File: src/rtl/ftc_pkg.sv
// ============================================================================
// Module   : ftc_pkg
// Brief    : Forbidden-transition code constants and 3b<->4b symbol mapping.
// Revision : 1.0
// ============================================================================
`default_nettype none

package ftc_pkg;

    localparam int FTC_CW = 4;
    localparam int FTC_SW = 3;

    function automatic logic [FTC_CW-1:0] ftc_encode3(input logic [FTC_SW-1:0] sym);
        logic [FTC_CW-1:0] cw;
        case (sym)
            3'b000:  cw = 4'b0000;
            3'b001:  cw = 4'b0100;
            3'b010:  cw = 4'b0001;
            3'b011:  cw = 4'b0101;
            3'b100:  cw = 4'b0111;
            3'b101:  cw = 4'b1100;
            3'b110:  cw = 4'b1101;
            default: cw = 4'b1111;
        endcase
        return cw;
    endfunction

    // Codewords outside the legal set decode to 0.
    function automatic logic [FTC_SW-1:0] ftc_decode4(input logic [FTC_CW-1:0] cw);
        logic [FTC_SW-1:0] sym;
        case (cw)
            4'b0100: sym = 3'b001;
            4'b0001: sym = 3'b010;
            4'b0101: sym = 3'b011;
            4'b0111: sym = 3'b100;
            4'b1100: sym = 3'b101;
            4'b1101: sym = 3'b110;
            4'b1111: sym = 3'b111;
            default: sym = 3'b000;
        endcase
        return sym;
    endfunction

endpackage

`default_nettype wire

File: src/rtl/ftc_skid_buf.sv
// ============================================================================
// Module   : ftc_skid_buf
// Brief    : One-entry skid register catching a word when the output stage stalls.
// Revision : 1.0
// ============================================================================
`default_nettype none

module ftc_skid_buf #(
    parameter int W = 12
) (
    input  logic         clk,
    input  logic         rst,
    input  logic [W-1:0] i_data,
    input  logic         i_valid,
    input  logic         i_load,
    output logic         o_ready,
    output logic         o_xfer,
    output logic         o_full,
    output logic [W-1:0] o_data
);

    logic         r_full;
    logic [W-1:0] r_data;

    assign o_ready = ~r_full;
    assign o_xfer  = i_valid & ~r_full;
    assign o_full  = r_full;
    assign o_data  = r_data;

    // A loading output stage always drains the skid entry (or bypasses it).
    always_ff @(posedge clk) begin
        if (rst) begin
            r_full <= 1'b0;
            r_data <= '0;
        end else if (i_load) begin
            r_full <= 1'b0;
        end else if (o_xfer) begin
            r_full <= 1'b1;
            r_data <= i_data;
        end
    end

endmodule

`default_nettype wire

File: src/rtl/ftc_enc_pipe.sv
// ============================================================================
// Module   : ftc_enc_pipe
// Brief    : Streaming FTC encoder with registered valid/ready output and skid.
// Revision : 1.0
// ============================================================================
`default_nettype none

module ftc_enc_pipe
    import ftc_pkg::*;
#(
    parameter int DATA_W = 12,
    parameter int CNT_W  = 16
) (
    input  logic                        clk,
    input  logic                        rst,
    input  logic [DATA_W-1:0]           in_data,
    input  logic                        in_valid,
    output logic                        in_ready,
    output logic [FTC_CW*DATA_W/3-1:0]  out_code,
    output logic                        out_valid,
    input  logic                        out_ready,
    output logic [CNT_W-1:0]            word_cnt
);

    localparam int NG     = DATA_W / FTC_SW;
    localparam int CODE_W = FTC_CW * NG;

    if (DATA_W == 0 || (DATA_W % FTC_SW) != 0) begin : g_bad_width
        $error("ftc_enc_pipe: DATA_W must be a nonzero multiple of 3");
    end

    logic              r_valid;
    logic [CODE_W-1:0] r_code;
    logic [CNT_W-1:0]  r_cnt;

    logic              w_load;
    logic              w_in_xfer;
    logic              w_s_full;
    logic [DATA_W-1:0] w_s_data;
    logic [DATA_W-1:0] w_src;
    logic [CODE_W-1:0] w_code;

    assign w_load = ~r_valid | out_ready;

    ftc_skid_buf #(
        .W (DATA_W)
    ) u_skid (
        .clk     (clk),
        .rst     (rst),
        .i_data  (in_data),
        .i_valid (in_valid),
        .i_load  (w_load),
        .o_ready (in_ready),
        .o_xfer  (w_in_xfer),
        .o_full  (w_s_full),
        .o_data  (w_s_data)
    );

    // The skid entry is older than anything on the input, so it goes first.
    assign w_src = w_s_full ? w_s_data : in_data;

    for (genvar g = 0; g < NG; g++) begin : g_grp
        assign w_code[FTC_CW*g +: FTC_CW] = ftc_encode3(w_src[FTC_SW*g +: FTC_SW]);
    end

    always_ff @(posedge clk) begin
        if (rst) begin
            r_valid <= 1'b0;
            r_code  <= '0;
            r_cnt   <= '0;
        end else begin
            if (r_valid && out_ready) begin
                r_cnt <= r_cnt + 1'b1;
            end
            if (w_load) begin
                if (w_s_full || w_in_xfer) begin
                    r_code  <= w_code;
                    r_valid <= 1'b1;
                end else begin
                    // Idle bus keeps the last codeword to avoid transitions.
                    r_valid <= 1'b0;
                end
            end
        end
    end

    assign out_code  = r_code;
    assign out_valid = r_valid;
    assign word_cnt  = r_cnt;

endmodule

`default_nettype wire

File: config.mk
export PLATFORM = asap7
export DESIGN_NAME = ftc_enc_pipe
export DESIGN_NICKNAME = d
export VERILOG_FILES = /design/src/rtl/ftc_pkg.sv /design/src/rtl/ftc_skid_buf.sv /design/src/rtl/ftc_enc_pipe.sv
export SDC_FILE = /design/constraint.sdc
export NUM_CORES = 1
export LEC_CHECK = 0
export ABC_AREA = 1
export BUFFER_PORTS_ARGS = -buffer_cell BUFx3_ASAP7_75t_R
export CORE_UTILIZATION = 40
export CORNER = TC
export DETAILED_ROUTE_END_ITERATION = 6
export SETUP_SLACK_MARGIN = 2.0
export SLEW_MARGIN = 15
export SYNTH_ARGS = -nofsm -noshare
export SYNTH_HDL_FRONTEND = slang
export SYNTH_SLANG_ARGS = --single-unit
File: constraint.sdc
# times in ps, capacitances in fF
create_clock -name clk -period 230 [get_ports clk]
set_input_delay 23 -clock clk [delete_from_list [all_inputs] [get_ports clk]]
set_output_delay 23 -clock clk [all_outputs]
set_load 0.5 [all_outputs]
==> metrics, run 1 <==
status completed; RR Startpoint u_skid.o_full; share of layout cells above drive strength 1 0.391; Yosys cell types 28; CTS root buf BUFx2; hold_ws about 8.3 ps; Final WS setup 5.35 ps; Clk Latency, worst-skew pair ~56 ps; hold path startpoint rst; WP buf/inv 2; commonest cells after routing, fill and taps aside 65 x BUFx3, 46 x DFFHQNx1, 41 x INVx1; die area ~130 sq um; CP most frequent cell BUFx6f; pwr dens 9690 nW/um^2; leak pwr 0.0421 uW; number of port buffers 49; Slew @ Worst Pin between 60 and 70 ps; setup_tns 0 ps; H-tree levels 2; multi-input combinational cell area slightly below 20 sq um; register area share after synthesis 0.369; Detail Placement HPWL around 470 um; row cnt 34; maximum VDD drop 2.52 mV; flops & latches, synth 46; I/O pin cnt 50; first-pass GRT wire length roughly 1000 um; critical path capture point type flop; Slew Viols, Final 0; leading cell type in the layout, fill and taps excluded BUFx3; max_cap viols 0; CP startpoint u_skid.o_full; Via density 5.66; post-route clock skew about 6.2 ps; required time worst endpoint 285 ps; WS Path Type reg -> reg; highest-delay cell along the critical path DFFHQNx1; synthesized area 36.3 sq um; area occupied by registers 13.4 sq um; final hold violations 0; relative slew slack 0.790; type of origin of the critical path flop; YS warnings 1; largest net degree at the start of global routing 31; Top Family by Delay on Critical Path flip-flops; Die H roughly 12 um; Clk pin slew, worst setup/hold paths slightly above 40 ps; Syn Inst Count between 200 and 300; period utilisation layout 0.977; CTS Buf Count 5; First-pass DRT Iterations 2; Starting Density 0.418; CTS Buffer Depth 2; Setup WS pre-CTS roughly 6.5 ps; CP arrival roughly 280 ps; Max Clk Rate 4450 MHz; Final ANT Viol Nets 0; gpl congestion between 0.5 and 0.6; GR Overflow Total 0; crit-path cells BUFx6f -> AND3x2 -> BUFx6f -> NOR2x1 -> AO21x1 -> AND2x2; Hold/Removal Path Class in -> reg; routed length per placed instance 1.40 um; RSZ-0062 raised after global routing yes; Nets approximately 400; core box area a little under 90 sq um; TritonCTS clock tree done; fillers between 500 and 600; die width roughly 12 um; Period minus WS final around 220 ps; drt drc 0; ANT cells 0; syn_area_per_cell 0.123 sq um; final WL slightly above 600 um; all-layer global routing usage 0.0603; Critical Path Max Stage Delay between 70 and 80 ps; number of global-route vias before repair about 2300; Syn Nets just over 300; via count between 2000 and 2500; maximum fanout along the worst path 14; final setup fails 0; Layout area overhead 24.5%; First DRT Iteration DRCs 41; clock sink count 46
[tightest hold or removal path: stages]
cell and delay (ps):
BUFx3 13, BUFx3 32, AOI21x1 13
[flip-flops by register name, summed over array words and instances (netlist names)]
name and cells:
u_skid.o_data 12, word_cnt 16, out_code 16, u_skid.o_full 1, out_valid 1
[report_power, final]
group / switching [uW] / total, uW / internal [uW]
Combinational: 39.9 / 84.2 / 44.2
Clock: 71.9 / 103 / 30.8
Sequential: 5.49 / 251 / 246
[cell usage after synthesis]
cell type  count  share of area
NOR2x2         5          0.020
NOR2x1        36          0.087
AND3x4         1         0.0056
BUFx2          5          0.010
AOI21x1       15          0.048
BUFx3          3         0.0072
OR3x1          4         0.0096
OA211x2        2         0.0064
AND2x4         1         0.0040
NAND3x1        1         0.0044
NAND2x1       31          0.075
OA21x2         8          0.022
INVx2          4         0.0064
OR2x2          1         0.0024
NAND2x2        2         0.0080
AO21x1        23          0.055
INVx1         41          0.049
OAI21x1       10          0.032
AND3x1        13          0.031
INVx3          1         0.0020
INVx4          1         0.0024
AOI211x1      10          0.048
BUFx4f         1         0.0032
DFFHQNx1      46           0.37
AND2x2        20          0.048
BUFx6f         4          0.016
NAND3x2        1         0.0080
XOR2x2         4          0.018
[what timing repair did]
item	4_1_cts	5_1_grt
setup buffers	0	0
pin swaps	0	1
hold buffers	14	0
endpoints found under the setup margin	12	17
resized for setup	2	7
endpoints found under the hold margin	14	0
[layout make-up]
type	instances	share of cell area
inverter	47	0.0490
clock buffer	7	0.0113
tap	68	0.0439
sequential	46	0.297
timing repair buffer	85	0.168
multi-input combinational	188	0.431
[worst paths after layout]
check                          end  cells past startpoint  slack, ps
setup / recovery  u_skid.o_data[7]                      6          5
hold / removal         out_code[1]                      3          8
setup reg to reg  u_skid.o_data[7]                      6          5
hold reg to reg       word_cnt[13]                      1         56
[metrics by stage]
step / instance area (sq um) / utilization / cells / total power (uW)
final: 45.2 / 0.521 / 441 / 438
after global routing: 45.2 / 0.521 / 441 / 455
after floorplan: 36.3 / - / 294 / 316
after CTS: 45.0 / 0.519 / 441 / 442
after detailed placement: 43.4 / 0.500 / 420 / 343
after global placement: 43.4 / 0.500 / 420 / 342
[cell families (layout without fill, tap and decap cells)]
| group | after synthesis | count (layout) | share of synthesized area |
|---|---|---|---|
| AO/OA/AOI/OAI | 68 | 68 | 0.213 |
| flip-flops | 46 | 46 | 0.369 |
| XOR/XNOR | 4 | 4 | 0.0177 |
| AND/OR/NAND/NOR | 116 | 116 | 0.303 |
| buffers and inverters | 60 | 139 | 0.0968 |
[per-layer routing]
metal	routed length [um]	track usage
M7	0	0
M5	26	0.0213
M4	39	0.0245
M3	257	0.102
M6	0	0
M2	293	0.149
(Power assumes the default switching activity.)
==> run 2, diff against run 1 <==
GPL_TIMING_DRIVEN = 0   (was unset)
==> run 2 against run 1 <==
Effect of this change: the run now ends with hold timing, setup timing unresolved; critical path depth increased by 1; sequential share of layout area decreased by 1.6 points; register-to-register slack got worse by 8 ps; clock power increased by 67%; routed wire length increased by 8.3%; sequential power about the same; total power increased by 18%; final cell count increased by 2.3%; flip-flop and latch count unchanged; combinational power increased by 13%; clock skew decreased by 0.31 ps; fmax decreased by 3.3%; critical path type unchanged; largest power group unchanged.
==> metrics, run 2 (same netlist as run 1, synthesis figures left out) <==
period utilisation layout 1.01; final setup fails 4; routed length per placed instance roughly 1.5 um; via count roughly 2500; Final ANT Viol Nets 0; hold path startpoint rst; all-layer global routing usage 0.0639; die width approximately 12 um; ANT cells 0; largest net degree at the start of global routing 15; First-pass DRT Iterations 4; Power, Total 518 uW; RR Startpoint out_valid; Detail Route M3 WL between 200 and 300 um; Hold/Removal Path Class in -> reg; final hold violations 1; max_cap viols 0; Max Clk Rate 4310 MHz; CTS Buf Count 5; critical path capture point type flop; final std cells w/o fill about 450; WS Path Type reg -> reg; Slew Viols, Final 0; maximum fanout along the worst path 10; Die H 11.5 um; First DRT Iteration DRCs 31; Max Used Layer M5; share of layout cells above drive strength 1 0.426; RSZ-0062 raised after global routing yes; Inst Count DP between 400 and 500; drt drc 0; CP arrival about 280 ps; type of origin of the critical path flop; fin util 0.550; H-tree levels 2; TritonCTS clock tree done; failing checks hold timing, setup timing; required time worst endpoint about 280 ps; core box area slightly below 90 sq um; relative slew slack 0.797; Detail Placement HPWL 503 um; Clk pin slew, worst setup/hold paths between 40 and 50 ps; gpl congestion 0.520; number of port buffers 48; setup_tns -2.86 ps; first-pass GRT wire length about 1100 um; die area 133 sq um; Setup WS pre-CTS -10.7 ps; DRT M2 WL around 320 um; CTS root buf BUFx2; I/O pin cnt 50; CTS Buffer Depth 2; Nets just under 400; status complete, but fails checks; Starting Density 0.418; leading cell type in the layout, fill and taps excluded BUFx3; Period minus WS final 232 ps; Via density between 5 and 6; commonest cells after routing, fill and taps aside 61 x BUFx3, 46 x DFFHQNx1, 41 x INVx1; CP startpoint out_valid; clock sink count 46; pwr dens 10900 nW/um^2; Layout area overhead 31.5%; final WL 667 um; GR Overflow Total 0; row cnt 34; hold_ws -1.01 ps; M4 Wirelength roughly 34 um; leak pwr between 0.04 and 0.05 uW; Clk Latency, worst-skew pair 57 ps; number of global-route vias before repair approximately 2500; maximum VDD drop between 3 and 4 mV; Slew @ Worst Pin about 65 ps; post-route clock skew approximately 5.9 ps; Final WS setup -2.29 ps
run 2: cell types whose count changed in the layout (fill, tap and decap cells not counted), moves of 2 or more:
cell,change
AND2x2,-4
BUFx6f,+3
BUFx3,-4
BUFx12f,+3
AO21x1,-5
BUFx4f,+2
AND2x4,+4
BUFx2,+4
AO21x2,+5
NAND2x1,-2
NAND2x2,+2
run 2: critical path: stages, from the launching register on:
cell and delay (ps):
DFFHQNx1 79, NOR2x2 28, AND3x1 23, BUFx6f 21
BUFx12f 21, NOR2x1 10, AO21x1 17, AND2x2 20
run 2: timing repair:
item | in CTS | in global routing
resized for setup | 13 | 22
setup buffers | 9 | 7
cloned | 0 | 2
pin swaps | 5 | 17
hold endpoints to repair | 20 | 0
hold buffers | 15 | 0
setup endpoints to repair | 35 | 38
run 2: power breakdown:
group | total [uW] | leakage (uW) | switching [uW] | internal, uW
clock | 172 | 0.00150 | 80.4 | 91.2
sequential | 252 | 0.0102 | 5.93 | 246
combinational | 95.1 | 0.0350 | 43.3 | 51.8
total | 518 | 0.0467 | 130 | 389
run 2: layer usage:
layer,up-vias,global-route usage
M1,1096,-
M2,1329,0.153
M3,78,0.117
M4,30,0.0233
M5,0,0.0207
M6,0,0
M7,-,0
run 2: layout make-up:
type | instances | area [sq um]
Buffer | 13 | 1.88
Fill cell | 525 | 39.0
Tap cell | 68 | 1.98
Timing Repair Buffer | 81 | 7.13
Multi-Input combinational cell | 188 | 20.0
Clock buffer | 8 | 1.12
Sequential cell | 46 | 13.4
Inverter | 47 | 2.25
run 2: path summary, 6_finish.rpt:
path                                          to  slack (ps)  cells after the start
worst max-delay path            u_skid.o_data[6]          -2                      7
worst min-delay path                out_code[12]          -1                      3
worst max register to register  u_skid.o_data[6]          -2                      7
worst min register to register      word_cnt[13]          56                      1
run 2: per-stage QoR:
step,hold slack [ps],cell area (sq um)
after floorplan,38.9,36.3
after global placement,54.1,42.5
after detailed placement,54.5,42.5
after CTS,0.737,46.1
after global routing,0.178,47.7
final,-1.01,47.7
==> run 3, diff against run 2 <==
PLACE_DENSITY_LB_ADDON = 0.25   (was unset)
==> run 3 against run 2 <==
Effect of this change: the run ends with setup timing unresolved; combinational power down 0.8%; non-clock buffer count rose by 6; routed wire length down 0.45%; total power decreased by 11%; final cell count is 1.3% higher; critical path depth unchanged; highest routed layer unchanged.
==> metrics, run 3 (same netlist as run 1, synthesis figures left out) <==
Die H roughly 12 um; Final ANT Viol Nets 0; drt drc 0; Clk pin slew, worst setup/hold paths 45 ps; core box area roughly 87 sq um; ANT cells 0; Period minus WS final ~230 ps; largest net degree at the start of global routing 15; critical path capture point type flop; GR Overflow Total 0; leading cell type in the layout, fill and taps excluded BUFx3; Detail Route M3 WL approximately 300 um; hold_ws approximately 11 ps; WS Path Type reg -> reg; final WL roughly 660 um; via count 2615; multi-input combinational cell area ~20 sq um; die area approximately 130 sq um; CTS Buffer Depth 2; final hold violations 0; period utilisation layout 1.01; Clock power frac 0.247; routed length per placed instance about 1.5 um; post-route clock skew 5.96 ps; die width around 12 um; row cnt 34; WP buf/inv 2; RR Startpoint out_valid; Starting Density 0.418; M4 Wirelength between 40 and 50 um; sequential share of power 0.548; CTS root buf BUFx2; maximum VDD drop ~2.8 mV; Clk Latency, worst-skew pair 57 ps; Net Sw Power about 130 uW; TritonCTS clock tree done; Critical Path Max Stage Delay roughly 80 ps; CP startpoint out_valid; number of port buffers 48; Final WS setup -2.07 ps; DRT M2 WL 290 um; pwr dens between 9000 and 10000 nW/um^2; Via density between 5 and 6; type of origin of the critical path flop; Max Clk Rate ~4300 MHz; max_cap viols 0; number of global-route vias before repair 2513; highest-delay cell along the critical path DFFHQNx1; Layout area overhead 31.4%; Hold/Removal Path Class in -> reg; sw frac 0.281; Comb pwr share 0.205; H-tree levels 2; Slew @ Worst Pin approximately 63 ps; gpl congestion around 0.53; Slew Viols, Final 0; maximum fanout along the worst path 6; all-layer global routing usage 0.0626; first-pass GRT wire length ~1100 um; relative slew slack 0.802; share of layout cells above drive strength 1 0.447; fin util 0.550; internal power about 330 uW; clock sink count 46; setup_tns -4.77 ps; status complete, but fails checks; commonest cells after routing, fill and taps aside 66 x BUFx3, 46 x DFFHQNx1, 40 x INVx1; I/O pin cnt 50; fillers 499; Detail Placement HPWL 493 um; crit-path cells NOR2x2 -> AND3x1 -> BUFx6f -> BUFx12f -> NOR2x1 -> AO21x1 -> AND2x2; CP arrival approximately 280 ps; failing checks setup timing; First DRT Iteration DRCs 37; area occupied by registers roughly 13 sq um; hold path startpoint out_ready; First-pass DRT Iterations 2; RSZ-0062 raised after global routing yes; required time worst endpoint 275 ps; Nets 404; Top Family by Delay on Critical Path flip-flops; final setup fails 7; leak pwr 0.0467 uW; CTS Buf Count 5
[run 3: timing repair]
action                                  in CTS  in global routing
endpoints found under the setup margin      35                 38
cloned                                       1                  2
hold buffers                                17                  0
setup buffers                               10                  9
endpoints found under the hold margin       20                  0
resized for setup                           19                 17
pin swaps                                    5                 17
[run 3: cell type report]
class                   count  share of cell area
repair buffers             87               0.158
plain buffers              13              0.0394
flip-flops and latches     46               0.281
clock inverters             2             0.00306
clock buffers               6              0.0101
multi-input cells         188               0.419
well taps                  68              0.0416
inverters                  47              0.0474
[run 3: worst paths after layout]
check	slack, ps	cells past startpoint	endpoint
worst max-delay path	-2	7	u_skid.o_data[8]
worst min-delay path	11	4	word_cnt[14]
worst min register to register	56	1	word_cnt[13]
worst max register to register	-2	7	u_skid.o_data[8]
[run 3: power by group through the flow]
stage | registers (uW) | clock network, uW | logic [uW]
2_1_floorplan | 262 | 0 | 54.6
3_3_place_gp | 262 | 0 | 77.3
3_5_place_dp | 262 | 0 | 77.7
4_1_cts | 251 | 116 | 88.8
5_1_grt | 252 | 122 | 99.1
6_report | 252 | 113 | 94.3
[run 3: per-stage QoR]
stage          total power, uW  instances  worst slack [ps]  cell area, sq um
2_1_floorplan              316        294              2.91              36.3
3_3_place_gp               340        410             -7.46              42.5
3_5_place_dp               340        410             -10.4              42.5
4_1_cts                    456        446             -1.16              46.1
5_1_grt                    474        457             -8.74              47.7
6_report                   460        457             -2.07              47.7
[run 3: layer usage]
layer,vias to the layer above,global-route usage,part of all wire
M7,-,0,0
M6,0,0,0
M5,0,0.0229,0.044
M4,33,0.0194,0.066
M3,111,0.120,0.45
M2,1363,0.143,0.44
M1,1108,-,-
[run 3: tightest hold or removal path, delay by kind of cell]
family	cells	cell delay, ps
buf+inv	2	33
compound gates	2	31
